$ cat config.mk
export PLATFORM = asap7
export DESIGN_NAME = fetch_unit
export DESIGN_NICKNAME = d
export VERILOG_FILES = /design/src/rtl/fetch_pkg.sv /design/src/rtl/fetch_perf_ctr.sv /design/src/rtl/fetch_unit.sv
export SDC_FILE = /design/constraint.sdc
export NUM_CORES = 1
export LEC_CHECK = 0
export ABC_AREA = 1
export ABC_CLOCK_PERIOD_IN_PS = 495
export BUFFER_PORTS_ARGS = -buffer_cell BUFx2_ASAP7_75t_R
export CORE_UTILIZATION = 45
export CORNER = WC
export DETAILED_ROUTE_END_ITERATION = 12
export GPL_TIMING_DRIVEN = 0
export PLACE_DENSITY = 0.71
export SYNTH_ARGS = -nofsm -noshare
export SYNTH_HDL_FRONTEND = slang
export SYNTH_SLANG_ARGS = --single-unit
export TNS_END_PERCENT = 5
$ cat constraint.sdc
# times in ps, capacitances in fF
create_clock -name clk -period 495 [get_ports clk]
set_clock_uncertainty 10 [all_clocks]
set_input_delay 49.5 -clock clk [delete_from_list [all_inputs] [get_ports clk]]
set_output_delay 49.5 -clock clk [all_outputs]
set_load 0.5 [all_outputs]
$ cat src/rtl/fetch_pkg.sv
// Shared types and constants for the instruction-fetch stage.
package fetch_pkg;

  typedef enum logic [1:0] {
    IDLE  = 2'd0,
    ISSUE = 2'd1,
    WAIT  = 2'd2,
    HOLD  = 2'd3
  } fetch_state_t;

  localparam logic [31:0] NOP_INSTR        = 32'h0000_0013;
  localparam logic [31:0] DEFAULT_RESET_PC = 32'h0000_0000;

endpackage

$ cat src/rtl/fetch_perf_ctr.sv
// Fetch performance counters: delivered instructions and discarded responses.
// Both counters are free-running and wrap at 2^32.
module fetch_perf_ctr (
  input  logic        clk,
  input  logic        rst_n,
  input  logic        fetch_inc,
  input  logic        drop_inc,
  output logic [31:0] fetch_count,
  output logic [31:0] drop_count
);

  always_ff @(posedge clk or negedge rst_n) begin
    if (!rst_n) begin
      fetch_count <= '0;
      drop_count  <= '0;
    end else begin
      if (fetch_inc) fetch_count <= fetch_count + 32'd1;
      if (drop_inc)  drop_count  <= drop_count + 32'd1;
    end
  end

endmodule

$ cat src/rtl/fetch_unit.sv
// Instruction-fetch stage: PC register, single-outstanding imem requests, IF/ID register.
// Defining FETCH_PERF_EN adds the FetchCount/DropCount performance counter ports.
//
// state | meaning
// IDLE  | just out of reset, issue starts next cycle
// ISSUE | request for PCF presented to imem
// WAIT  | request accepted, waiting for the response
// HOLD  | response captured while IF/ID is stalled
module fetch_unit
  import fetch_pkg::*;
#(
  parameter int unsigned      WIDTH    = 32,
  parameter logic [WIDTH-1:0] RESET_PC = WIDTH'(DEFAULT_RESET_PC)
) (
  input  logic             clk,
  input  logic             rst_n,
  input  logic [WIDTH-1:0] PCNextF,
  input  logic             RedirectE,
  input  logic             StallD,
  output logic [WIDTH-1:0] PCF,
  output logic [WIDTH-1:0] PCPlus4F,
  output logic             imem_req_valid,
  output logic [WIDTH-1:0] imem_req_addr,
  input  logic             imem_req_ready,
  input  logic             imem_rsp_valid,
  input  logic [WIDTH-1:0] imem_rsp_data,
  output logic [WIDTH-1:0] InstrD,
  output logic [WIDTH-1:0] PCD,
  output logic [WIDTH-1:0] PCPlus4D,
  output logic             ValidD
`ifdef FETCH_PERF_EN
  ,
  output logic [31:0]      FetchCount,
  output logic [31:0]      DropCount
`endif
);

  localparam logic [WIDTH-1:0] NOP = WIDTH'(NOP_INSTR);

  fetch_state_t     state, state_n;
  logic [WIDTH-1:0] pc_n;
  logic             drop, drop_n;
  logic [WIDTH-1:0] hold_q, hold_n;
  logic             deliver;
  logic [WIDTH-1:0] deliver_instr;

  assign PCPlus4F       = PCF + WIDTH'(4);
  assign imem_req_valid = (state == ISSUE);
  assign imem_req_addr  = PCF;

  always_ff @(posedge clk or negedge rst_n) begin
    if (!rst_n) begin
      state  <= IDLE;
      PCF    <= RESET_PC;
      drop   <= 1'b0;
      hold_q <= '0;
    end else begin
      state  <= state_n;
      PCF    <= pc_n;
      drop   <= drop_n;
      hold_q <= hold_n;
    end
  end

  always_comb begin
    state_n       = state;
    pc_n          = PCF;
    drop_n        = drop;
    hold_n        = hold_q;
    deliver       = 1'b0;
    deliver_instr = hold_q;

    if (RedirectE) begin
      // A redirect wins over stalls; whatever is in flight becomes stale.
      pc_n = PCNextF;
      case (state)
        IDLE:  state_n = ISSUE;
        ISSUE: begin
          if (imem_req_ready) begin
            drop_n  = 1'b1;
            state_n = WAIT;
          end
        end
        WAIT: begin
          if (imem_rsp_valid) begin
            drop_n  = 1'b0;
            state_n = ISSUE;
          end else begin
            drop_n  = 1'b1;
          end
        end
        HOLD: begin
          hold_n  = '0;
          state_n = ISSUE;
        end
        default: state_n = IDLE;
      endcase
    end else begin
      case (state)
        IDLE:  state_n = ISSUE;
        ISSUE: begin
          if (imem_req_ready) state_n = WAIT;
        end
        WAIT: begin
          if (imem_rsp_valid) begin
            if (drop) begin
              drop_n  = 1'b0;
              state_n = ISSUE;
            end else if (!StallD) begin
              deliver       = 1'b1;
              deliver_instr = imem_rsp_data;
              pc_n          = PCNextF;
              state_n       = ISSUE;
            end else begin
              hold_n  = imem_rsp_data;
              state_n = HOLD;
            end
          end
        end
        HOLD: begin
          if (!StallD) begin
            deliver       = 1'b1;
            deliver_instr = hold_q;
            pc_n          = PCNextF;
            state_n       = ISSUE;
          end
        end
        default: state_n = IDLE;
      endcase
    end
  end

  // IF/ID: load on delivery, bubble on redirect or unstalled empty cycle, else hold.
  always_ff @(posedge clk or negedge rst_n) begin
    if (!rst_n) begin
      InstrD   <= NOP;
      PCD      <= '0;
      PCPlus4D <= '0;
      ValidD   <= 1'b0;
    end else if (deliver) begin
      InstrD   <= deliver_instr;
      PCD      <= PCF;
      PCPlus4D <= PCPlus4F;
      ValidD   <= 1'b1;
    end else if (RedirectE || !StallD) begin
      InstrD   <= NOP;
      PCD      <= '0;
      PCPlus4D <= '0;
      ValidD   <= 1'b0;
    end
  end

`ifdef FETCH_PERF_EN
  logic drop_inc;

  assign drop_inc = (state == HOLD && RedirectE) ||
                    (state == WAIT && imem_rsp_valid && (RedirectE || drop));

  fetch_perf_ctr u_perf (
    .clk         (clk),
    .rst_n       (rst_n),
    .fetch_inc   (deliver),
    .drop_inc    (drop_inc),
    .fetch_count (FetchCount),
    .drop_count  (DropCount)
  );
`endif

endmodule
$ cat asap7_excerpts/config.mk
# Excerpt of asap7/config.mk
# The design's config.mk overrides what is set with ?=.
export DONT_USE_CELLS          = *x1p*_ASAP7* *xp*_ASAP7*
export DONT_USE_CELLS          += SDF* ICG*
export IO_PLACER_H             ?= M4
export IO_PLACER_V             ?= M5
export MIN_ROUTING_LAYER       ?= M2
export MIN_CLK_ROUTING_LAYER   ?= M4
export MAX_ROUTING_LAYER       ?= M7
$ cat asap7_excerpts/tech.lef
# Excerpt of asap7/lef/asap7_tech_1x_201209.lef
LAYER M2
  TYPE ROUTING ;
  DIRECTION HORIZONTAL ;
  WIDTH 0.018 ;
  PITCH 0.045 0.036 ;
END M2
LAYER M3
  TYPE ROUTING ;
  DIRECTION VERTICAL ;
  PITCH 0.036 ;
  WIDTH 0.018 ;
END M3
LAYER M4
  TYPE ROUTING ;
  DIRECTION HORIZONTAL ;
  PITCH 0.048 ;
  WIDTH 0.024 ;
END M4
LAYER M5
  TYPE ROUTING ;
  DIRECTION VERTICAL ;
  PITCH 0.048 ;
  WIDTH 0.024 ;
END M5
LAYER M6
  TYPE ROUTING ;
  DIRECTION HORIZONTAL ;
  PITCH 0.064 ;
  WIDTH 0.032 ;
END M6
LAYER M7
  TYPE ROUTING ;
  DIRECTION VERTICAL ;
  PITCH 0.064 ;
  WIDTH 0.032 ;
  TYPE ROUTING ;
  DIRECTION VERTICAL ;
END M7
# Excerpt of asap7/lef/asap7sc7p5t_28_R_1x_220121a.lef
SITE asap7sc7p5t
  CLASS CORE ;
  SIZE 0.054 BY 0.270 ;
END asap7sc7p5t
$ cat asap7_excerpts/setRC.tcl
# Excerpt of asap7/setRC.tcl
# Resistance in kohm and capacitance in fF, per um of wire. Final timing uses extracted values instead.
set_layer_rc -layer M2 -resistance 4.62311E-02 -capacitance 1.84542E-01
set_layer_rc -layer M3 -resistance 3.63251E-02 -capacitance 1.53955E-01
set_layer_rc -layer M4 -resistance 2.03083E-02 -capacitance 1.89434E-01
set_layer_rc -layer M5 -resistance 1.93005E-02 -capacitance 1.71593E-01
set_layer_rc -layer M6 -resistance 1.18619E-02 -capacitance 1.76146E-01
set_layer_rc -layer M7 -resistance 1.25311E-02 -capacitance 1.47030E-01
set_wire_rc -signal -resistance 3.23151E-02 -capacitance 1.73323E-01
set_wire_rc -clock -resistance 5.13971E-02 -capacitance 1.44549E-01
$ cat asap7_excerpts/cells.lib
/* Parts of the Liberty data used for synthesis and timing (excerpt, values as in the source).
   Cells: for some kinds of gate, the type with the most instances after synthesis of run 1. It also
   covers part of the worst setup path after synthesis of run 1. Delay tables are given for some
   arcs of that path, cut to the rows and columns near its slews and loads. Where several tables fit
   an arc's edges, the slowest sets its delay; tables that set no delay on this path are left out.
   All files have the units and conditions of the first. Other cells, attributes and tables are
   omitted. */
/* asap7/lib/NLDM/asap7sc7p5t_AO_RVT_SS_nldm_211120.lib.gz */
library (asap7sc7p5t_AO_RVT_SS_nldm_211120) {
  delay_model : table_lookup;
  capacitive_load_unit (1,ff);
  leakage_power_unit : "1pW";
  time_unit : "1ps";
  voltage_unit : "1V";
  nom_temperature : 100;
  nom_voltage : 0.63;
  operating_conditions (PVT_0P63V_100C) {
    process : 1;
    temperature : 100;
    voltage : 0.63;
  }
  lu_table_template (delay_template_7x7_x1) {
    variable_1 : input_net_transition;
    variable_2 : total_output_net_capacitance;
  }
  cell (AO21x1_ASAP7_75t_R) {
    area : 0.08748;
    pin (Y) {
      direction : output;
      function : "(A1 * A2) + (B)";
      max_capacitance : 46.08;
      timing () {
        related_pin : "B";
        timing_sense : positive_unate;
        timing_type : combinational;
        when : "(!A1 * A2)";
        cell_fall (delay_template_7x7_x1) {
          index_1 ("5, 10, 20");
          index_2 ("0.72, 1.44");
          values ( \
            "31.2939, 35.9284", \
            "32.5565, 37.1781", \
            "34.9007, 39.5338" \
          );
        }
      }
    }
    pin (A1) {
      direction : input;
      capacitance : 0.514506;
    }
    pin (A2) {
      direction : input;
      capacitance : 0.528252;
    }
    pin (B) {
      direction : input;
      capacitance : 0.529141;
    }
  }
}
/* asap7/lib/NLDM/asap7sc7p5t_INVBUF_RVT_SS_nldm_220122.lib.gz */
library (asap7sc7p5t_INVBUF_RVT_SS_nldm_211120) {
  lu_table_template (delay_template_7x7_x1) {
    variable_1 : input_net_transition;
    variable_2 : total_output_net_capacitance;
  }
  cell (BUFx12f_ASAP7_75t_R) {
    area : 0.26244;
    pin (Y) {
      direction : output;
      function : "A";
      max_capacitance : 368.64;
      timing () {
        related_pin : "A";
        timing_sense : positive_unate;
        timing_type : combinational;
        cell_fall (delay_template_7x7_x1) {
          index_1 ("20, 40");
          index_2 ("5.76, 11.52, 23.04");
          values ( \
            "29.0593, 32.5401, 38.3437", \
            "35.9052, 39.4659, 45.3064" \
          );
        }
      }
    }
    pin (A) {
      direction : input;
      capacitance : 2.17579;
    }
  }
  cell (INVx1_ASAP7_75t_R) {
    area : 0.04374;
    leakage_power () {
      value : 707.158;
    }
    pin (Y) {
      direction : output;
      function : "!A";
      max_capacitance : 46.08;
    }
    pin (A) {
      direction : input;
      capacitance : 0.578766;
    }
  }
  cell (INVx3_ASAP7_75t_R) {
    area : 0.0729;
    pin (Y) {
      direction : output;
      function : "!A";
      max_capacitance : 92.16;
      timing () {
        related_pin : "A";
        timing_sense : negative_unate;
        timing_type : combinational;
        cell_rise (delay_template_7x7_x1) {
          index_1 ("20, 40, 80");
          index_2 ("1.44, 2.88, 5.76");
          values ( \
            "12.6526, 16.4988, 22.6516", \
            "16.6741, 22.0196, 30.0672", \
            "21.7425, 29.1648, 40.5314" \
          );
        }
      }
    }
    pin (A) {
      direction : input;
      capacitance : 1.64217;
    }
  }
}
/* asap7/lib/NLDM/asap7sc7p5t_OA_RVT_SS_nldm_211120.lib.gz */
library (asap7sc7p5t_OA_RVT_SS_nldm_211120) {
  lu_table_template (delay_template_7x7_x1) {
    variable_1 : input_net_transition;
    variable_2 : total_output_net_capacitance;
  }
  cell (OAI21x1_ASAP7_75t_R) {
    area : 0.11664;
    pin (Y) {
      direction : output;
      function : "(!A1 * !A2) + (!B)";
      max_capacitance : 46.08;
      timing () {
        related_pin : "A2";
        timing_sense : negative_unate;
        timing_type : combinational;
        cell_rise (delay_template_7x7_x1) {
          index_1 ("5, 10, 20, 40");
          index_2 ("0.72, 1.44");
          values ( \
            "15.0176, 19.6374", \
            "16.3733, 20.9956", \
            "18.913, 23.5581", \
            "23.016, 28.2691" \
          );
        }
      }
    }
    pin (A1) {
      direction : input;
      capacitance : 1.02824;
    }
    pin (A2) {
      direction : input;
      capacitance : 0.874367;
    }
    pin (B) {
      direction : input;
      capacitance : 1.16756;
    }
  }
}
/* asap7/lib/NLDM/asap7sc7p5t_SEQ_RVT_SS_nldm_220123.lib */
library (asap7sc7p5t_SEQ_RVT_SS_nldm_220123) {
  lu_table_template (delay_template_7x7) {
    variable_1 : input_net_transition;
    variable_2 : total_output_net_capacitance;
  }
  cell (DFFASRHQNx1_ASAP7_75t_R) {
    area : 0.37908;
    leakage_power () {
      value : 4004.39;
    }
    pin (QN) {
      direction : output;
      function : "IQN";
      max_capacitance : 46.08;
      timing () {
        related_pin : "CLK";
        timing_sense : non_unate;
        timing_type : rising_edge;
        cell_fall (delay_template_7x7) {
          index_1 ("5, 10");
          index_2 ("1.44, 2.88, 5.76");
          values ( \
            "89.6984, 103.894, 124.444", \
            "91.5516, 105.75, 126.286" \
          );
        }
      }
    }
    pin (CLK) {
      direction : input;
      capacitance : 0.433982;
    }
    pin (D) {
      direction : input;
      capacitance : 0.527811;
    }
    pin (RESETN) {
      direction : input;
      capacitance : 0.704025;
    }
    pin (SETN) {
      direction : input;
      capacitance : 1.02641;
    }
    ff (IQN,IQNN) {
      clear : "!SETN";
      clocked_on : "CLK";
      next_state : "!D";
      preset : "!RESETN";
    }
  }
}
/* asap7/lib/NLDM/asap7sc7p5t_SIMPLE_RVT_SS_nldm_211120.lib.gz */
library (asap7sc7p5t_SIMPLE_RVT_SS_nldm_211120) {
  lu_table_template (delay_template_7x7_x1) {
    variable_1 : input_net_transition;
    variable_2 : total_output_net_capacitance;
  }
  cell (AND2x4_ASAP7_75t_R) {
    area : 0.1458;
    pin (Y) {
      direction : output;
      function : "(A * B)";
      max_capacitance : 184.32;
      timing () {
        related_pin : "B";
        timing_sense : positive_unate;
        timing_type : combinational;
        cell_fall (delay_template_7x7_x1) {
          index_1 ("20, 40");
          index_2 ("2.88, 5.76, 11.52");
          values ( \
            "32.4194, 37.0414, 44.9391", \
            "39.4953, 43.9945, 51.88" \
          );
        }
      }
    }
    pin (A) {
      direction : input;
      capacitance : 0.952813;
    }
    pin (B) {
      direction : input;
      capacitance : 0.914873;
    }
  }
  cell (AND3x1_ASAP7_75t_R) {
    area : 0.08748;
    leakage_power () {
      value : 1507.8;
    }
    pin (Y) {
      direction : output;
      function : "(A * B * C)";
      max_capacitance : 46.08;
    }
    pin (A) {
      direction : input;
      capacitance : 0.548668;
    }
    pin (B) {
      direction : input;
      capacitance : 0.511133;
    }
    pin (C) {
      direction : input;
      capacitance : 0.510343;
    }
  }
  cell (NOR2x2_ASAP7_75t_R) {
    area : 0.1458;
    pin (Y) {
      direction : output;
      function : "(!A * !B)";
      max_capacitance : 92.16;
      timing () {
        related_pin : "B";
        timing_sense : negative_unate;
        timing_type : combinational;
        cell_fall (delay_template_7x7_x1) {
          index_1 ("10, 20, 40, 80");
          index_2 ("1.44, 2.88, 5.76");
          values ( \
            "12.0117, 15.7406, 22.9417", \
            "15.6109, 19.4243, 26.5561", \
            "20.764, 25.9905, 34.0992", \
            "28.0662, 35.3628, 46.5631" \
          );
        }
      }
    }
    pin (A) {
      direction : input;
      capacitance : 1.81013;
    }
    pin (B) {
      direction : input;
      capacitance : 1.92722;
    }
  }
}
# The excerpt's cells in the synthesized netlist of run 1
[synth_cell_usage]
columns = ["cell", "count", "area_um2"]
rows = [
  ["INVx1", 184, 8.048],
  ["DFFASRHQNx1", 162, 61.411],
  ["AND3x1", 90, 7.873],
  ["OAI21x1", 59, 6.882],
  ["AO21x1", 37, 3.237],
  ["NOR2x2", 4, 0.583],
  ["BUFx12f", 3, 0.787],
  ["AND2x4", 1, 0.146],
  ["INVx3", 1, 0.073],
  ["other types (19)", 378, 36.508],
  ["total", 919, 125.548],
]

# Slew, load and delay along the worst setup path after synthesis of run 1
# Ideal clock, no wire load.
[synth_launch]
kind = "flip-flop to flip-flop"
launch_clock_arrival_ps = 0.0
[synth_arcs]
columns = ["cell", "pins", "edge_in_out", "input_transition_ps", "output_load_fF", "cell_delay_ps", "out_arrival_ps"]
rows = [
  ["DFFASRHQNx1", "CLK->QN", "rise->fall", 0.0, 3.88, 109.2, 109.2],
  ["INVx2", "A->Y", "fall->rise", 69.5, 2.47, 30.0, 139.2],
  ["NOR2x2", "B->Y", "rise->fall", 36.1, 3.31, 25.9, 165.1],
  ["INVx3", "A->Y", "fall->rise", 41.6, 3.00, 22.6, 187.8],
  ["NOR2x2", "B->Y", "rise->fall", 26.2, 2.94, 21.6, 209.4],
  ["AND2x4", "B->Y", "fall->fall", 32.5, 3.90, 38.4, 247.8],
  ["AO21x1", "B->Y", "fall->fall", 18.5, 1.12, 37.1, 284.9],
  ["BUFx6f", "A->Y", "fall->fall", 19.7, 8.27, 34.5, 319.4],
  ["BUFx12f", "A->Y", "fall->fall", 21.1, 8.72, 31.2, 350.7],
  ["OAI21x1", "A2->Y", "fall->rise", 15.5, 0.53, 16.5, 367.2],
]
[synth_path_end]
t_arrival_ps = 367.2
t_required_ps = 446.2
slack_ps = 79.0

==> summary.md, run 1 <==
| Metric | Value |
|---|---|
| Status | `finished, violations left` |
| Failing checks | `setup timing` |
| Post-Syn Area per Cell | `0.1366 um^2` |
| Synth area leader | `DFFASRHQNx1` |
| Remaining antenna violation count after routing | `0` |
| Fillers | `1455` |
| Row cnt | `61` |
| Multi-input combinational cell area | `49.82 um^2` |
| Dpl hpwl | `2442 um` |
| Die Span Y | `about 19 um` |
| Via count | `roughly 11000` |
| Layout Nets | `between 1500 and 2000` |
| CP required | `436 ps` |
| GRT M3 Usage | `24.89%` |
| Area growth, synth to finish | `45.37%` |
| Most frequent cell after synthesis | `INVx1` |
| Number of global-route vias before repair | `10265` |
| Synthesized area | `125.5 um^2` |
| Clk root buf | `BUFx4` |
| H-tree depth | `4` |
| Reg area | `61.41 um^2` |
| Max VDD drop | `0.003448 V` |
| Largest net degree at the start of global routing | `between 70 and 80` |
| Drt total wl | `3372 um` |
| Worst Setup Path Type | `flip-flop to output port` |
| Layout cell share with drive strength beyond 1 | `roughly 43%` |
| Final worst setup slack | `-66.97 ps` |
| RSZ-0062 raised after global routing | `yes` |
| Initial Util | `between 40% and 50%` |
| Core Box Area | `between 200 and 300 um^2` |
| TritonCTS buffer count | `17` |
| Ranking of synthesized cells by area | `DFFASRHQNx1 (49%), INVx1 (6.4%), AND3x1 (6.3%)` |
| Cell Pwr Density | `4937 nW/um^2` |
| ANT cells | `0` |
| Period minus WS final | `562.0 ps` |
| Worst Setup Start Kind | `flip-flop` |
| Final GP Congestion | `0.5742` |
| Routed WL per cell | `1.902 um` |
| Tcrit/Tclk final | `113.5%` |
| Critical path cell sequence | `BUFx6f > BUFx2 > NOR2x1 > NAND2x1 > NOR2x2 > NAND2x2 > OR2x2 > NAND2x2 > INVx1 > BUFx3` |
| Crit end category | `output port` |
| Sequential area share after synthesis | `roughly half` |
| Register bit total from synthesis | `about 160` |
| Die ar. | `between 300 and 400 um^2` |
| PortBufs | `263` |
| Top_reg_cell synth | `DFFASRHQNx1` |
| Most frequent cells after synthesis | `INVx1 (184), DFFASRHQNx1 (162), AND3x1 (90), NAND2x1 (90), NOR2x1 (79)` |
| Global route overflow | `0` |
| Mapped Cells | `between 900 and 1000` |
| First-pass GRT wire length | `slightly above 5000 um` |
| M4 GRT Util | `3.002%` |
| M2 usage | `25.01%` |
| Fmax | `1779 MHz` |
| Final setup viols | `23` |
| Insertion delay to the later sink of the worst-skew pair | `126 ps` |
| Slowest CP cell | `DFFASRHQNx1` |
| GRT Total Usage | `11.54%` |
| Share of the synthesized area in the top cell type | `about 50%` |
| Hold Violations, Final | `0` |
| Share of flip-flops with an asynchronous set or reset | `100.0%` |
| Final core utilization | `66.63%` |
| DR iter-0 viols | `196` |
| DRT Pass-1 Iters | `3` |
| Yosys warnings | `1` |
| GR peak layer | `M2` |
| CTS sink count | `about 160` |
| DIE WIDTH | `about 19 um` |
| Setup TNS | `-1272 ps` |
| Clock Path Buffers | `2` |
| Hold Crit Class | `input pin to flip-flop` |
| Most frequent CP cell | `NAND2x2` |
| Max Slew Vio Count | `0` |
| CTS clk-pin slew, worst paths | `between 20 and 25 ps` |
| Ports | `264` |
| CP delay by family, top | `simple AND/OR/NAND/NOR gates` |
| Worst slew pin tran | `161.5 ps` |
| Vias/cell | `6.096` |
| Max Cap Viol | `0` |
| CTS tree | `done` |
| Max incr delay on CP | `slightly above 90 ps` |
| Max_slew headroom | `49.52%` |
| Post-synth cell types | `28` |
| CP Max Fanout | `6` |
| Crit path buf inv count | `4` |
| Leakage Power | `approximately 2000 nW` |
| Arr. time, crit path | `502 ps` |
| DRC | `0` |
worst min-delay path, cell delays in order:
cell and delay [ps]:
BUFx2 23, BUFx2 29, BUFx2 30, NAND2x1 18, OAI21x1 13
sequential cells by signal, indices dropped and copies added (netlist names):
register	cells
ValidD	1
hold_q	32
state	2
PCPlus4D	30
drop	1
InstrD	32
PCD	32
PCF	32
per-layer routing:
| metal | vias up | wire, um |
|---|---|---|
| M4 | 171 | 343 |
| M1 | 4102 | - |
| M7 | - | 0 |
| M2 | 5787 | 1131 |
| M3 | 749 | 1740 |
| M6 | 0 | 0 |
| M5 | 0 | 157 |
cell usage in the layout, fill, tap and decap left out, drive strengths merged:
cell and n:
AO21 37, NAND2 92, OAI22 8, AOI22 4, XOR2 19, INV 200, AO22 41, OAI21 59
OA21 4, AND3 90, NOR3 1, DFFASRHQN 162, OR2 3, AOI21 2, BUF 644, OR3 29
TIEHI 162, NAND3 5, NOR2 83, AND2 6
where the power goes:
group          switching (mW)  internal (mW)  total, mW  leakage [nW]
clock                   0.121          0.132      0.253          92.5
combinational           0.177          0.183      0.362          1630
sequential             0.0317          0.254      0.286           319
layout make-up:
class	instances	area share [%]
Sequential cell	162	33.65
Multi-Input combinational cell	483	27.30
Timing Repair Buffer	539	22.18
Inverter	189	4.593
Tie cell	162	3.882
Buffer	84	3.834
Clock buffer	21	2.077
Tap cell	122	1.949
Clock inverter	11	0.5352
per-stage QoR:
step	power, mW	area, um^2	hold WS [ps]	worst slack [ps]	std cells
global route	0.9331	182.5	-0.8203	-87.83	1773
finish	0.9011	182.5	3.627	-66.97	1773
floorplan	0.4748	132.6	-3.342	79.00	1080
CTS	0.8925	180.1	0.2314	-66.12	1745
detailed placement	0.5898	156.3	57.90	12.68	1467
global placement	0.5856	155.3	62.19	-222.5	1465
cells by family (layout without fill, tap and decap cells):
kind of cell | Yosys count | in the layout | share of synthesized area, %
AND/OR/NAND/NOR | 309 | 309 | 22.20
flip-flops | 162 | 162 | 48.91
XOR/XNOR | 19 | 19 | 2.427
buffers and inverters | 273 | 844 | 12.17
AO/OA/AOI/OAI | 155 | 155 | 14.25
other | 1 | 162 | 0.03484
final timing paths:
path,endpoint,startpoint,slack (ps),cells past startpoint
max in group asynchronous,PCD[7],rst_n,393,5
min in group asynchronous,InstrD[30],rst_n,14,5
min reg2reg,hold_q[14],hold_q[14],71,1
max reg2reg,PCPlus4D[12],state[1],26,7
min,hold_q[21],imem_rsp_data[21],4,5
max,PCPlus4F[20],PCF[6],-67,10
repair_timing:
item / CTS / global route
pin swaps: 28 / 16
cloned: 0 / 0
setup endpoints to repair: 25 / 25
setup buffers: 40 / 16
hold endpoints to repair: 233 / 14
hold buffers: 206 / 12
Power figures use the tool's default switching activity.
==> run 2: changes to the inputs <==
SLEW_MARGIN = 20   (was not set)
TNS_END_PERCENT = not set   (was 5)
==> summary.md, run 2 (same netlist as run 1, synthesis figures left out) <==
| Metric | Value |
|---|---|
| Vias/cell | `6.068 (was 6.096)` |
| TritonCTS buffer count | `17 (unchanged)` |
| Status | `finished, violations left (unchanged)` |
| Failing checks | `setup timing (unchanged)` |
| Setup TNS | `-1250 ps (was -1272 ps)` |
| Max incr delay on CP | `110 ps (was 93 ps)` |
| Hold Crit Class | `input pin to flip-flop (unchanged)` |
| CP Max Fanout | `7 (was 6)` |
| Remaining antenna violation count after routing | `0 (unchanged)` |
| DR top layer | `M5 (unchanged)` |
| CTS sink count | `162 (unchanged)` |
| Max_slew headroom | `44.00% (was 49.52%)` |
| Tcrit/Tclk final | `114.3% (was 113.5%)` |
| Slowest CP cell | `DFFASRHQNx1 (unchanged)` |
| ANT cells | `0 (unchanged)` |
| DRC | `0 (unchanged)` |
| Worst Setup Path Type | `flip-flop to output port (unchanged)` |
| Global route overflow | `0 (unchanged)` |
| Area growth, synth to finish | `47.42% (was 45.37%)` |
| Non-filler instance count after layout | `1795 (was 1773)` |
| Core Box Area | `273.9 um^2 (unchanged)` |
| Most frequent cells in the layout | `BUFx2 (596), INVx1 (178), DFFASRHQNx1 (162), TIEHIx1 (162), AND3x1 (89) (was BUFx2 (590), INVx1 (182), DFFASRHQNx1 (162), TIEHIx1 (162), AND3x1 (90))` |
| Worst slew pin tran | `179.2 ps (was 161.5 ps)` |
| DR iter-0 viols | `174 (was 196)` |
| Commonest non-fill, non-tap cell in the layout | `BUFx2 (unchanged)` |
| Die Span Y | `18.70 um (unchanged)` |
| Clk root buf | `BUFx4 (unchanged)` |
| PortBufs | `263 (unchanged)` |
| Initial Util | `45.83% (unchanged)` |
| Wire length on M3 | `1757 um (was 1740 um)` |
| Hold Violations, Final | `0 (unchanged)` |
| Layout Nets | `1730 (was 1708)` |
| Leakage Power | `2093 nW (was 2042 nW)` |
| Final GP Congestion | `0.5742 (unchanged)` |
| Max Slew Vio Count | `0 (unchanged)` |
| Dpl hpwl | `2457 um (was 2442 um)` |
| DR WL M4 | `360 um (was 343 um)` |
| CTS clk-pin slew, worst paths | `25 ps (about the same)` |
| Final worst setup slack | `-70.88 ps (was -66.97 ps)` |
| Die ar. | `349.8 um^2 (unchanged)` |
| Fillers | `1465 (was 1455)` |
| Final setup viols | `26 (was 23)` |
| Number of global-route vias before repair | `10281 (was 10265)` |
| Dpl cells | `1468 (was 1467)` |
| Arr. time, crit path | `506 ps (was 502 ps)` |
| Max VDD drop | `0.003145 V (was 0.003448 V)` |
| Worst Setup Start Kind | `flip-flop (unchanged)` |
| Row cnt | `61 (unchanged)` |
| First-pass GRT wire length | `5161 um (was 5149 um)` |
| Logic gate share of total power | `39.8% (was 40.2%)` |
| Cell Pwr Density | `5037 nW/um^2 (was 4937 nW/um^2)` |
| DRT Pass-1 Iters | `4 (was 3)` |
| GRT Total Usage | `11.59% (was 11.54%)` |
| Layout cell share with drive strength beyond 1 | `44.29% (was 43.37%)` |
| Minimum hold slack | `6.610 ps (was 3.627 ps)` |
| Internal power | `0.5924 mW (was 0.5692 mW)` |
| DIE WIDTH | `18.70 um (unchanged)` |
| Max Cap Viol | `0 (unchanged)` |
| Ports | `264 (unchanged)` |
| Pre-CTS WS | `14.18 ps (was 12.68 ps)` |
| Fmax | `1767 MHz (was 1779 MHz)` |
| Clock Path Buffers | `2 (unchanged)` |
| Wire length on M2 | `1123 um (was 1131 um)` |
| Routed WL per cell | `1.884 um (was 1.902 um)` |
| RSZ-0062 raised after global routing | `yes (unchanged)` |
| Clock Power Share | `29.5% (was 28.1%)` |
| Critical path cell sequence | `NOR2x2 > NAND2x2 > NOR2x2 > NAND2x2 > BUFx3 > OAI21x1 > INVx1 > BUFx3 (was BUFx6f > BUFx2 > NOR2x1 > NAND2x1 > NOR2x2 > NAND2x2 > OR2x2 > NAND2x2 > INVx1 > BUFx3)` |
| CP required | `436 ps (about the same)` |
| Sequential Power Share | `30.7% (was 31.8%)` |
| Via count | `10892 (was 10809)` |
| Insertion delay to the later sink of the worst-skew pair | `129 ps (was 126 ps)` |
| Switch Pwr | `0.3378 mW (was 0.3298 mW)` |
| Total power draw | `0.9323 mW (was 0.9011 mW)` |
| Crit end category | `output port (unchanged)` |
| CTS tree | `done (unchanged)` |
| Drt total wl | `3381 um (was 3372 um)` |
| Period minus WS final | `565.9 ps (was 562.0 ps)` |
| H-tree depth | `4 (unchanged)` |
| Net Sw Frac | `36.23% (was 36.61%)` |
| Largest net degree at the start of global routing | `54 (was 71)` |
==> run 2: cell types whose count changed in the layout (fill, tap and decap cells not counted), sizes merged <==
cell and delta:
INV -1, BUF +22, CKINVDC +1
==> run 2: area by class of cell <==
class,count,area (um^2),area share [%]
flip-flops and latches,162,61.41,33.18
multi-input cells,483,49.64,26.82
repair buffers,561,42.46,22.94
inverters,189,8.442,4.561
tie cells,162,7.086,3.829
plain buffers,84,6.998,3.781
clock buffers,21,4.155,2.245
well taps,122,3.558,1.922
clock inverters,11,1.327,0.7169
==> run 2: critical path, delay by kind of cell (launching register included) <==
family | cells | cell delay, ps
DFF | 1 | 110
and+or+nand+nor | 4 | 157
AOI/OAI and AO/OA | 1 | 25
buffers and inverters | 3 | 83
==> run 2: power by group through the flow <==
stage	logic, mW	registers (mW)	clock network, mW
2_1_floorplan	0.183	0.291	0
3_3_place_gp	0.289	0.297	0
3_5_place_dp	0.293	0.297	0
4_1_cts	0.356	0.287	0.276
5_1_grt	0.389	0.288	0.285
6_report	0.371	0.286	0.275
==> run 2: path summary, 6_finish.rpt <==
path | from | end | slack (ps) | cells after the start
setup reg to reg | state[1] | PCPlus4D[17] | 26 | 7
max in group asynchronous | rst_n | PCD[2] | 257 | 6
hold reg to reg | hold_q[14] | hold_q[14] | 71 | 1
hold / removal | imem_rsp_data[31] | InstrD[31] | 7 | 4
min in group asynchronous | rst_n | PCD[19] | 16 | 4
setup / recovery | PCF[2] | PCPlus4F[27] | -71 | 8
==> run 2: timing repair <==
action                                  in CTS  in global routing
pin swaps                                   35                 27
gates cloned                                 0                  0
gates resized for setup                     33                 10
endpoints found under the setup margin      26                 26
hold endpoints to repair                   209                 14
setup buffers                               50                 25
hold buffers                               207                 13
==> run 2: layer usage <==
metal / vias to the layer above / GRT usage [%]
M7: - / 0
M3: 774 / 25.32
M4: 171 / 3.217
M6: 0 / 0
M5: 0 / 3.217
M2: 5800 / 24.77
M1: 4147 / -
==> run 2: stage by stage <==
| stage | utilization, % | instance area (um^2) |
|---|---|---|
| after floorplan | - | 132.6 |
| after global placement | 56.70 | 155.3 |
| after detailed placement | 57.17 | 156.6 |
| after CTS | 66.41 | 181.9 |
| after global routing | 67.56 | 185.1 |
| final | 67.56 | 185.1 |
==> run 3: changes to the inputs <==
==> constraint.sdc (replaced) <==
# times in ps, capacitances in fF
create_clock -name clk -period 495 [get_ports clk]
set_clock_uncertainty 10 [all_clocks]
set_input_delay 74.25 -clock clk [delete_from_list [all_inputs] [get_ports clk]]
set_output_delay 74.25 -clock clk [all_outputs]
set_load 0.5 [all_outputs]
==> summary.md, run 3 (same netlist as run 1, synthesis figures left out) <==
| Metric | Value |
|---|---|
| Status | `finished, violations left (unchanged)` |
| Failing checks | `setup timing (unchanged)` |
| First-pass GRT wire length | `5028 um (was 5161 um)` |
| Hold Violations, Final | `0 (unchanged)` |
| Hold Crit Class | `input pin to async pin (was input pin to flip-flop)` |
| Dpl hpwl | `2457 um (unchanged)` |
| Tcrit/Tclk final | `119.2% (was 114.3%)` |
| Global route overflow | `0 (unchanged)` |
| CP required | `411 ps (was 436 ps)` |
| Final core utilization | `65.39% (was 67.56%)` |
| Area growth, synth to finish | `42.68% (was 47.42%)` |
| Largest net degree at the start of global routing | `54 (unchanged)` |
| Layout cell share with drive strength beyond 1 | `41.62% (was 44.29%)` |
| Slowest CP cell | `DFFASRHQNx1 (unchanged)` |
| Worst slew pin tran | `164.4 ps (was 179.2 ps)` |
| Commonest non-fill, non-tap cell in the layout | `BUFx2 (unchanged)` |
| Most frequent cells in the layout | `BUFx2 (507), INVx1 (174), DFFASRHQNx1 (162), TIEHIx1 (162), AND3x1 (89) (was BUFx2 (596), INVx1 (178), DFFASRHQNx1 (162), TIEHIx1 (162), AND3x1 (89))` |
| Critical path cell sequence | `NOR2x2 > NAND2x2 > NOR2x2 > NAND2x2 > BUFx3 > OAI21x1 > INVx1 > BUFx3 (unchanged)` |
| Core Box Area | `273.9 um^2 (unchanged)` |
| Final worst setup slack | `-95.01 ps (was -70.88 ps)` |
| Max_slew headroom | `48.64% (was 44.00%)` |
| Layout Nets | `1645 (was 1730)` |
| Setup crit start | `PCF[2] (unchanged)` |
| Worst Setup Path Type | `flip-flop to output port (unchanged)` |
| Leakage Power | `2000 nW (was 2093 nW)` |
| Number of global-route vias before repair | `9929 (was 10281)` |
| CP Max Fanout | `7 (unchanged)` |
| CTS clk-pin slew, worst paths | `25 ps (about the same)` |
| Arr. time, crit path | `506 ps (about the same)` |
| Die Span Y | `18.70 um (unchanged)` |
| DRT Pass-1 Iters | `4 (unchanged)` |
| Crit end category | `output port (unchanged)` |
| Remaining antenna violation count after routing | `0 (unchanged)` |
| Die ar. | `349.8 um^2 (unchanged)` |
| DIE WIDTH | `18.70 um (unchanged)` |
| H-tree depth | `4 (unchanged)` |
| CTS sink count | `162 (unchanged)` |
| Total power draw | `0.9159 mW (was 0.9323 mW)` |
| GRT Total Usage | `11.30% (was 11.59%)` |
| RSZ-0062 raised after global routing | `yes (unchanged)` |
| Clock Path Buffers | `2 (unchanged)` |
| Routed WL per cell | `1.919 um (was 1.884 um)` |
| Max Cap Viol | `0 (unchanged)` |
| Initial Util | `45.83% (unchanged)` |
| Period minus WS final | `590.0 ps (was 565.9 ps)` |
| Insertion delay to the later sink of the worst-skew pair | `129 ps (about the same)` |
| Cell Pwr Density | `5113 nW/um^2 (was 5037 nW/um^2)` |
| Clk root buf | `BUFx4 (unchanged)` |
| Worst Setup Start Kind | `flip-flop (unchanged)` |
| Minimum hold slack | `9.879 ps (was 6.610 ps)` |
| Row cnt | `61 (unchanged)` |
| DRC | `0 (unchanged)` |
| Worst r2r src | `state[1] (unchanged)` |
| DR iter-0 viols | `162 (was 174)` |
| Ports | `264 (unchanged)` |
| Max incr delay on CP | `110 ps (about the same)` |
| Via count | `10525 (was 10892)` |
| CTS tree | `done (unchanged)` |
| ANT cells | `0 (unchanged)` |
| TritonCTS buffer count | `17 (unchanged)` |
| Vias/cell | `6.155 (was 6.068)` |
| PortBufs | `263 (unchanged)` |
| Final setup viols | `27 (was 26)` |
| Max VDD drop | `0.003153 V (was 0.003145 V)` |
| Max Slew Vio Count | `0 (unchanged)` |
| Drt total wl | `3282 um (was 3381 um)` |
| Fmax | `1695 MHz (was 1767 MHz)` |
| Final GP Congestion | `0.5742 (unchanged)` |
## run 3: changes by cell type in the layout (fill, tap and decap cells not counted), sizes merged
| cell | before | now |
|---|---|---|
| BUF | 666 | 581 |
## run 3: final timing paths
check	end	slack, ps	cells after the start
max	PCPlus4F[27]	-95	8
min	hold_q[29]	10	4
max reg2reg	PCPlus4D[18]	27	7
min reg2reg	hold_q[14]	71	1
max in group asynchronous	PCD[2]	353	5
min in group clk	hold_q[26]	17	4
## run 3: final cells by class
| type | instances | area [um^2] |
|---|---|---|
| Tie cell | 162 | 7.086 |
| Buffer | 84 | 6.998 |
| Clock buffer | 21 | 4.155 |
| Inverter | 189 | 8.515 |
| Tap cell | 122 | 3.558 |
| Fill cell | 1481 | 94.80 |
| Sequential cell | 162 | 61.41 |
| Clock inverter | 11 | 1.327 |
| Timing Repair Buffer | 476 | 36.38 |
| Multi-Input combinational cell | 483 | 49.70 |
## run 3: what timing repair did
action / 4_1_cts / 5_1_grt
pin swaps: 35 / 26
setup endpoints to repair: 27 / 31
setup buffers: 51 / 24
gates resized for setup: 34 / 20
endpoints found under the hold margin: 176 / 0
hold buffers: 135 / 0
## run 3: routing by layer
metal | GRT usage [%] | up-vias | routed length [um]
M7 | 0 | - | 0
M2 | 24.82 | 5657 | 1147
M5 | 3.405 | 0 | 149
M1 | - | 3977 | -
M6 | 0 | 0 | 0
M4 | 3.160 | 176 | 322
M3 | 23.93 | 715 | 1663
## run 3: power breakdown
part	switching (mW)	internal (mW)	leakage [nW]
Sequential	0.0316	0.254	319
Combinational	0.175	0.179	1580
Clock	0.127	0.147	105
Total	0.333	0.580	2000
## run 3: critical path, delay by kind of cell (launching register included)
kind / cells / cell delay, ps
AND/OR/NAND/NOR: 4 / 156
flip-flops: 1 / 110
buffers and inverters: 3 / 83
AO/OA/AOI/OAI: 1 / 25
## run 3: per-stage QoR
| step | TNS (ps) | cells | cell area [um^2] | setup WS (ps) |
|---|---|---|---|---|
| after floorplan | 0 | 1080 | 132.6 | 62.62 |
| after global placement | -17175 | 1465 | 155.3 | -247.2 |
| after detailed placement | -42.83 | 1468 | 156.6 | -10.57 |
| after CTS | -1925 | 1686 | 176.8 | -96.29 |
| after global routing | -2450 | 1710 | 179.1 | -115.3 |
| final | -1892 | 1710 | 179.1 | -95.01 |
